**config.mk**
```make
export PLATFORM = asap7
export DESIGN_NAME = mem_port_arbiter
export DESIGN_NICKNAME = d
export VERILOG_FILES = /design/src/rtl/mem_port_arbiter.sv
export SDC_FILE = /design/constraint.sdc
export NUM_CORES = 1
export LEC_CHECK = 0
export CAP_MARGIN = 20
export CORE_AREA = 1 1 23.7 23.9
export CORNER = WC
export CTS_CLUSTER_SIZE = 12
export DETAILED_ROUTE_END_ITERATION = 8
export DIE_AREA = 0 0 24.7 24.9
export DONT_BUFFER_PORTS = 1
export PLACE_DENSITY = 0.8
export SLEW_MARGIN = 20
export SYNTH_ARGS = -nofsm -noshare
export SYNTH_HDL_FRONTEND = slang
export SYNTH_SLANG_ARGS = --single-unit
```
**constraint.sdc**
```tcl
# times in ps, capacitances in fF
create_clock -name i_clk -period 510 [get_ports i_clk]
set_input_delay 51 -clock i_clk [delete_from_list [all_inputs] [get_ports i_clk]]
set_output_delay 51 -clock i_clk [all_outputs]
set_load 5 [all_outputs]
```
**src/rtl/mem_port_arbiter.sv**
```systemverilog
// Shares one memory port between instruction fetch and load/store traffic.
// Each requester has one pending slot; the port is granted round-robin, one access at a time.
module mem_port_arbiter #(
   parameter int ADDR_W = 64,
   parameter int INST_W = 32,
   parameter int DATA_W = 64
) (
   input  logic              i_clk,
   input  logic              i_rst,
   input  logic              i_if_req,
   input  logic [ADDR_W-1:0] i_if_addr,
   output logic              o_if_valid,
   output logic [INST_W-1:0] o_if_inst,
   input  logic              i_ls_req,
   input  logic              i_ls_we,
   input  logic [ADDR_W-1:0] i_ls_addr,
   input  logic [DATA_W-1:0] i_ls_wdata,
   output logic              o_ls_valid,
   output logic [DATA_W-1:0] o_ls_rdata,
   output logic              o_mem_cen,
   output logic              o_mem_wen,
   output logic [ADDR_W-1:0] o_mem_addr,
   output logic [DATA_W-1:0] o_mem_wdata,
   input  logic              i_mem_valid,
   input  logic [DATA_W-1:0] i_mem_rdata,
   output logic              o_busy,
   output logic              o_ovf
);

   typedef enum logic {S_IDLE = 1'b0, S_WAIT = 1'b1} state_t;
   localparam logic OWN_IF = 1'b0;
   localparam logic OWN_LS = 1'b1;

   state_t            state_q, state_d;
   logic              last_q, last_d;
   logic              owner_q, owner_d;
   logic              if_pend_q, if_pend_d;
   logic [ADDR_W-1:0] if_addr_q, if_addr_d;
   logic              ls_pend_q, ls_pend_d;
   logic              ls_we_q, ls_we_d;
   logic [ADDR_W-1:0] ls_addr_q, ls_addr_d;
   logic [DATA_W-1:0] ls_wdata_q, ls_wdata_d;
   logic              cen_q, cen_d;
   logic              wen_q, wen_d;
   logic [ADDR_W-1:0] maddr_q, maddr_d;
   logic [DATA_W-1:0] mwdata_q, mwdata_d;
   logic              if_valid_q, if_valid_d;
   logic [INST_W-1:0] if_inst_q, if_inst_d;
   logic              ls_valid_q, ls_valid_d;
   logic [DATA_W-1:0] ls_rdata_q, ls_rdata_d;
   logic              ovf_q, ovf_d;

   logic if_done, ls_done, if_acc, ls_acc, if_eff, ls_eff, grant_ls;

   // A slot stays occupied while its access is in flight; it frees on its own completion.
   assign if_done  = (state_q == S_WAIT) && i_mem_valid && (owner_q == OWN_IF);
   assign ls_done  = (state_q == S_WAIT) && i_mem_valid && (owner_q == OWN_LS);
   assign if_acc   = i_if_req && (!if_pend_q || if_done);
   assign ls_acc   = i_ls_req && (!ls_pend_q || ls_done);
   assign if_eff   = i_if_req || if_pend_q;
   assign ls_eff   = i_ls_req || ls_pend_q;
   assign grant_ls = ls_eff && (!if_eff || (last_q == OWN_IF));

   always_comb begin
      state_d    = state_q;
      last_d     = last_q;
      owner_d    = owner_q;
      if_pend_d  = if_pend_q;
      if_addr_d  = if_addr_q;
      ls_pend_d  = ls_pend_q;
      ls_we_d    = ls_we_q;
      ls_addr_d  = ls_addr_q;
      ls_wdata_d = ls_wdata_q;
      cen_d      = 1'b0;
      wen_d      = wen_q;
      maddr_d    = maddr_q;
      mwdata_d   = mwdata_q;
      if_valid_d = 1'b0;
      if_inst_d  = if_inst_q;
      ls_valid_d = 1'b0;
      ls_rdata_d = ls_rdata_q;
      ovf_d      = ovf_q;

      if (if_acc) begin
         if_pend_d = 1'b1;
         if_addr_d = i_if_addr;
      end else if (if_done) begin
         if_pend_d = 1'b0;
      end

      if (ls_acc) begin
         ls_pend_d  = 1'b1;
         ls_we_d    = i_ls_we;
         ls_addr_d  = i_ls_addr;
         ls_wdata_d = i_ls_wdata;
      end else if (ls_done) begin
         ls_pend_d = 1'b0;
      end

      if ((i_if_req && !if_acc) || (i_ls_req && !ls_acc)) ovf_d = 1'b1;

      case (state_q)
         S_IDLE: begin
            // A same-cycle request is driven straight from the inputs, skipping the slot.
            if (if_eff || ls_eff) begin
               state_d = S_WAIT;
               cen_d   = 1'b1;
               owner_d = grant_ls;
               last_d  = grant_ls;
               if (grant_ls) begin
                  wen_d    = ls_pend_q ? ls_we_q    : i_ls_we;
                  maddr_d  = ls_pend_q ? ls_addr_q  : i_ls_addr;
                  mwdata_d = ls_pend_q ? ls_wdata_q : i_ls_wdata;
               end else begin
                  wen_d    = 1'b0;
                  maddr_d  = if_pend_q ? if_addr_q : i_if_addr;
                  mwdata_d = '0;
               end
            end
         end
         S_WAIT: begin
            if (i_mem_valid) begin
               state_d = S_IDLE;
               if (owner_q == OWN_IF) begin
                  if_valid_d = 1'b1;
                  if_inst_d  = i_mem_rdata[INST_W-1:0];
               end else begin
                  ls_valid_d = 1'b1;
                  if (!wen_q) ls_rdata_d = i_mem_rdata;
               end
            end
         end
         default: state_d = S_IDLE;
      endcase
   end

   always_ff @(posedge i_clk) begin
      if (i_rst) begin
         state_q    <= S_IDLE;
         last_q     <= OWN_IF;
         owner_q    <= OWN_IF;
         if_pend_q  <= 1'b0;
         if_addr_q  <= '0;
         ls_pend_q  <= 1'b0;
         ls_we_q    <= 1'b0;
         ls_addr_q  <= '0;
         ls_wdata_q <= '0;
         cen_q      <= 1'b0;
         wen_q      <= 1'b0;
         maddr_q    <= '0;
         mwdata_q   <= '0;
         if_valid_q <= 1'b0;
         if_inst_q  <= '0;
         ls_valid_q <= 1'b0;
         ls_rdata_q <= '0;
         ovf_q      <= 1'b0;
      end else begin
         state_q    <= state_d;
         last_q     <= last_d;
         owner_q    <= owner_d;
         if_pend_q  <= if_pend_d;
         if_addr_q  <= if_addr_d;
         ls_pend_q  <= ls_pend_d;
         ls_we_q    <= ls_we_d;
         ls_addr_q  <= ls_addr_d;
         ls_wdata_q <= ls_wdata_d;
         cen_q      <= cen_d;
         wen_q      <= wen_d;
         maddr_q    <= maddr_d;
         mwdata_q   <= mwdata_d;
         if_valid_q <= if_valid_d;
         if_inst_q  <= if_inst_d;
         ls_valid_q <= ls_valid_d;
         ls_rdata_q <= ls_rdata_d;
         ovf_q      <= ovf_d;
      end
   end

   assign o_if_valid  = if_valid_q;
   assign o_if_inst   = if_inst_q;
   assign o_ls_valid  = ls_valid_q;
   assign o_ls_rdata  = ls_rdata_q;
   assign o_mem_cen   = cen_q;
   assign o_mem_wen   = wen_q;
   assign o_mem_addr  = maddr_q;
   assign o_mem_wdata = mwdata_q;
   assign o_busy      = (state_q == S_WAIT);
   assign o_ovf       = ovf_q;

endmodule

```
Word-level counts from Yosys, hierarchy flattened --
Index checks and enable logic that the tools add are counted. W data, S select, Z words.
Word-level totals: bits of input ports 262, register bits 426, output and inout port bits 230, word-level logic and storage cells 64
Cells by class: muxes and demuxes 16, reduce and logical (&&, ||, !) cells 27, bitwise logic cells 4
Operators with widths (number):
- $mux W64 | 5
- $mux W1 | 10
- $logic_and A1 B1 Y1 | 8
- $logic_or A1 B1 Y1 | 7
- $logic_not A1 Y1 | 5
- $not A1 Y1 | 4
- $reduce_and A4 Y1 | 1
- $reduce_bool A2 Y1 | 2
- $reduce_and A3 Y1 | 1
- $reduce_or A3 Y1 | 1
- $pmux W1 S2 | 1
- $reduce_and A2 Y1 | 1
- $reduce_or A2 Y1 | 1

Depth between registers and ports, before layout --
word-level depth 7, depth in mapped cells 9, mapped depth without buffers 5

Least setup slack after synthesis --
No wires, ideal clock.
kind flip-flop to flip-flop, start reg state_q (netlist: o_busy), end reg if_addr_q[14], path slack 83.9 ps, buffers on the path 4, arrival 398.5 ps, data required time 482.4 ps, period minus slack after synthesis 426.1 ps, cell stages (with the launch flop) 10, library setup time 27.6 ps, cells stage by stage DFFHQNx1 -> BUFx3 -> INVx4 -> AND3x1 -> OAI21x1 -> BUFx3 -> BUFx2 -> NAND2x1 -> OA211x2 -> BUFx2
Between the ends: longest elaborated chain between the ends 4
RTL lines:
- start, declared | line 34 | state_t state_q, state_d;
- start signal, assigned | line 158 | state_q <= state_d;
- $logic_and A1 B1 Y1 (2 in a row) | line 56 | assign if_done = (state_q == S_WAIT) && i_mem_valid && (owner_q == OWN_IF);
- $logic_or A1 B1 Y1 | line 58 | assign if_acc = i_if_req && (!if_pend_q || if_done);
- $logic_and A1 B1 Y1 | line 58
- end signal, assigned | line 162 | if_addr_q <= if_addr_d;
- end, declared | line 38 | logic [ADDR_W-1:0] if_addr_q, if_addr_d;
No other way between the ends. A chain may end at the register's enable or synchronous reset.

Final worst setup path --
start reg state_q (netlist: o_busy), end reg ls_rdata_q[48] (netlist: o_ls_rdata[48])
Between the ends: longest elaborated chain between the ends 1
RTL lines:
- $reduce_and A4 Y1 (no line)
- end signal, assigned | line 174 | ls_rdata_q <= ls_rdata_d;
- end, declared | line 50 | logic [DATA_W-1:0] ls_rdata_q, ls_rdata_d;
No other way between the ends.

==> results.cfg <==
[global_route]
grt.busiest_layer = M2
global_route_wire_length_before_repair_um = 10900
grt_start_max_net_pins = 87
use_m2_pct = 28.0
global_route.usage.total_pct = 13.5
grt.m4_usage_pct = 6.11
grt_pass1_vias = 20000
gr-usage-m3_pct = 27.1
congestion_overflow_gr = 0

[detailed_routing]
vias = 24600
final_antenna_net_count = 0
drt_iter0_markers = 607
detail_route.drc_violations = 0
post_drt_via_cell_ratio = 8.19
wl_per_cell_um = 2.76
detailedRoute.firstPassIterationCount = 4
total_routed_length_um = 8300

[timing]
timing.final.crit_period_ps = 500
setup_repair_after_global_routing_missed_its_margin = no
final_max_slew_viol_count = 0
final-hold-violation-count = 0
finalHoldWorstSlack_ps = 8.04
sum_of_negative_setup_slack_ps = 0
fmax_mhz = 2000
report.final.setup_viol = 0
final_min_period_over_clock_period_pct = 98.0
finClkSkew_ps = 15.3
timing.slew.headroom_pct = 21.3
worstMarginPinSlew_ps = 252

[place]
place.detailed.hpwl_um = 4420
buffer_ports.inserted = 0
gp_weighted_congestion = 0.593

[cts]
ctsRootBufferMaster = BUFx8_ASAP7_75t_R
max-clock-path-buffers = 3
clock_sink_count = 426
clk_pin_slew_ps = 18
htree_levels = 2
tritoncts.num_buffers = 41
tritoncts_clock_tree = built
clock_latency_ps = 137

[critical_path]
crit-reg2reg-launch = o_busy
crit_path_end = o_ls_rdata[48]
timing.setup.critical_path_class = reg -> reg
worstPathRequired_ps = 616
crit_path_start_kind = register
reg2reg_setup_slack_ps = 10
end_kind = register
crit_arrival_ps = 606
worst_r2r_endpoint = o_ls_rdata[48]
rr_worst_depth = 8
path_max_fanout = 28
worstSetupStartpoint = o_busy

[power_and_ir_drop]
vdd_ir_drop_max_v = 0.00363
power.share.clock_pct = 35.0
internal-power_mw = 1.55
share_of_total_power_in_sequential_cells_pct = 42.1
power_switching_share_pct = 27.7
netSwitchingPower_uw = 595
overall_power_consumption_mw = 2.15
power.density_cell_area_nw_per_um2 = 6090
comb_power_share_pct = 22.9
power_leakage_nw = 4320

[finish]
n_antenna_cell = 0
postLayoutCoreUtil_pct = 68.8
final_nets = 3082
area_delta_synth_final_pct = 15.9
most-common-layout-cells = BUFx2_ASAP7_75t_R, DFFHQNx1_ASAP7_75t_R, OA211x2_ASAP7_75t_R, NAND2x1_ASAP7_75t_R, INVx1_ASAP7_75t_R
layout.filler_cells = 1811
seq_area_um2 = 124
layout_commonest_cell = BUFx2_ASAP7_75t_R
multiInputGateArea_um2 = 133
layout-drive-gt1-share_pct = 56.0

[floorplanning]
rows = 84
boundaryPins = 492
fp.dieH_um = 24.9
dieArea_um2 = 615
effective_utilization_at_floorplan_pct = 59.3
die_width_um = 24.7
floorplan.core_area_um2 = 513

[logic_synthesis]
avgSynthCellArea_um2 = 0.127
synth.ff_latch_count = 426
synthCells = 2405
total_number_of_yosys_warnings = 1
mappedNetlistNets = 2667
ys_seq_area_share_pct = 40.8
yosysUniqueCellTypes = 19
syn_area_um2 = 305

[job]
cap_violations = 0

[worst_hold_path]
min_path_type = in -> reg

[outcome]
status = finished, final reports clean
-- power by group through the flow --
stage / Sequential [mW] / Clock (mW) / Combinational (mW)
after floorplan: 0.918 / 0 / 0.383
after global placement: 0.921 / 0 / 0.367
after detailed placement: 0.922 / 0 / 0.372
after CTS: 0.903 / 0.749 / 0.431
after global routing: 0.906 / 0.778 / 0.506
final: 0.905 / 0.753 / 0.492
-- timing repair --
item / 4_1_cts / 5_1_grt
setup buffers: 0 / 0
resized for setup: 0 / 0
hold buffers: 438 / 376
hold endpoints to repair: 424 / 289
-- metrics by stage --
stage                     instance area (µm²)  instances  setup WS, ps
final                                     353       3006          10.0
after floorplan                           305       2405          83.9
after CTS                                 324       2625          27.6
after detailed placement                  278       2126          56.4
after global placement                    278       2126          62.6
after global routing                      353       3006         0.224
-- cell families (layout without fill, tap and decap cells) --
| family | Yosys count | count (layout) | synth area share (%) |
|---|---|---|---|
| AO/OA/AOI/OAI | 748 | 748 | 29.2 |
| buffers and inverters | 731 | 1164 | 15.6 |
| flip-flops | 426 | 426 | 40.8 |
| AND/OR/NAND/NOR | 500 | 500 | 14.4 |
-- metal layers --
metal,part of all wire [%],wire length (µm)
M2,29,2380
M3,50,4150
M4,15,1230
M5,6.4,533
M6,0.012,1
M7,0,0
-- critical path: stages, from the launching register on --
cell and delay (ps):
DFFHQNx2_ASAP7_75t_R 109, INVx4_ASAP7_75t_R 38, AND3x4_ASAP7_75t_R 54, BUFx3_ASAP7_75t_R 56, BUFx12_ASAP7_75t_R 61, BUFx12f_ASAP7_75t_R 37
AO21x1_ASAP7_75t_R 36, OA211x2_ASAP7_75t_R 42, BUFx2_ASAP7_75t_R 29
-- sequential cells by signal (all words and copies together) (netlist names) --
name         cells
o_ovf            1
o_mem_addr      64
o_mem_wdata     64
o_if_valid       1
owner_q          1
o_ls_rdata      64
if_pend_q        1
o_ls_valid       1
o_mem_cen        1
if_addr_q       64
ls_we_q          1
o_mem_wen        1
o_if_inst       32
o_busy           1
ls_addr_q       64
ls_pend_q        1
ls_wdata_q      64
-- area by class of cell --
type,instances,area share [%]
Multi-Input combinational cell,1248,37.7
Inverter,235,2.96
Clock inverter,2,0.0702
Timing Repair Buffer,868,18.7
Tap cell,168,1.39
Sequential cell,426,35.2
Clock buffer,59,4.03
-- worst min path at each step --
stage                         startpoint             end  cells after the start  slack [ps]
final                           i_if_req           o_ovf                      3           8
after global routing            i_if_req           o_ovf                      3        -0.2
after CTS                 i_ls_wdata[56]  ls_wdata_q[56]                      1         -61
after detailed placement        i_ls_req       ls_pend_q                      1          72
after global placement          i_ls_req       ls_pend_q                      1          72
after floorplan                 i_ls_req       ls_pend_q                      1          68
-- Yosys cell counts --
library cell            n  area, µm²
BUFx6f_ASAP7_75t_R     11       1.60
AND3x4_ASAP7_75t_R      1      0.204
INVx1_ASAP7_75t_R     234       10.2
AND2x2_ASAP7_75t_R     70       6.12
OA211x2_ASAP7_75t_R   418       48.8
OA21x2_ASAP7_75t_R     66       6.74
OAI21x1_ASAP7_75t_R     3      0.350
AO32x1_ASAP7_75t_R     67       7.81
OR2x2_ASAP7_75t_R      34       2.97
AND3x1_ASAP7_75t_R      2      0.175
INVx4_ASAP7_75t_R       1     0.0875
OA31x2_ASAP7_75t_R     64       14.0
BUFx3_ASAP7_75t_R      10      0.875
BUFx2_ASAP7_75t_R     475       34.6
AO21x1_ASAP7_75t_R    130       11.4
NAND2x1_ASAP7_75t_R   326       28.5
DFFHQNx1_ASAP7_75t_R  426        124
OR4x1_ASAP7_75t_R       1      0.102
NOR2x1_ASAP7_75t_R     66       5.77
(Power assumes the default switching activity.)
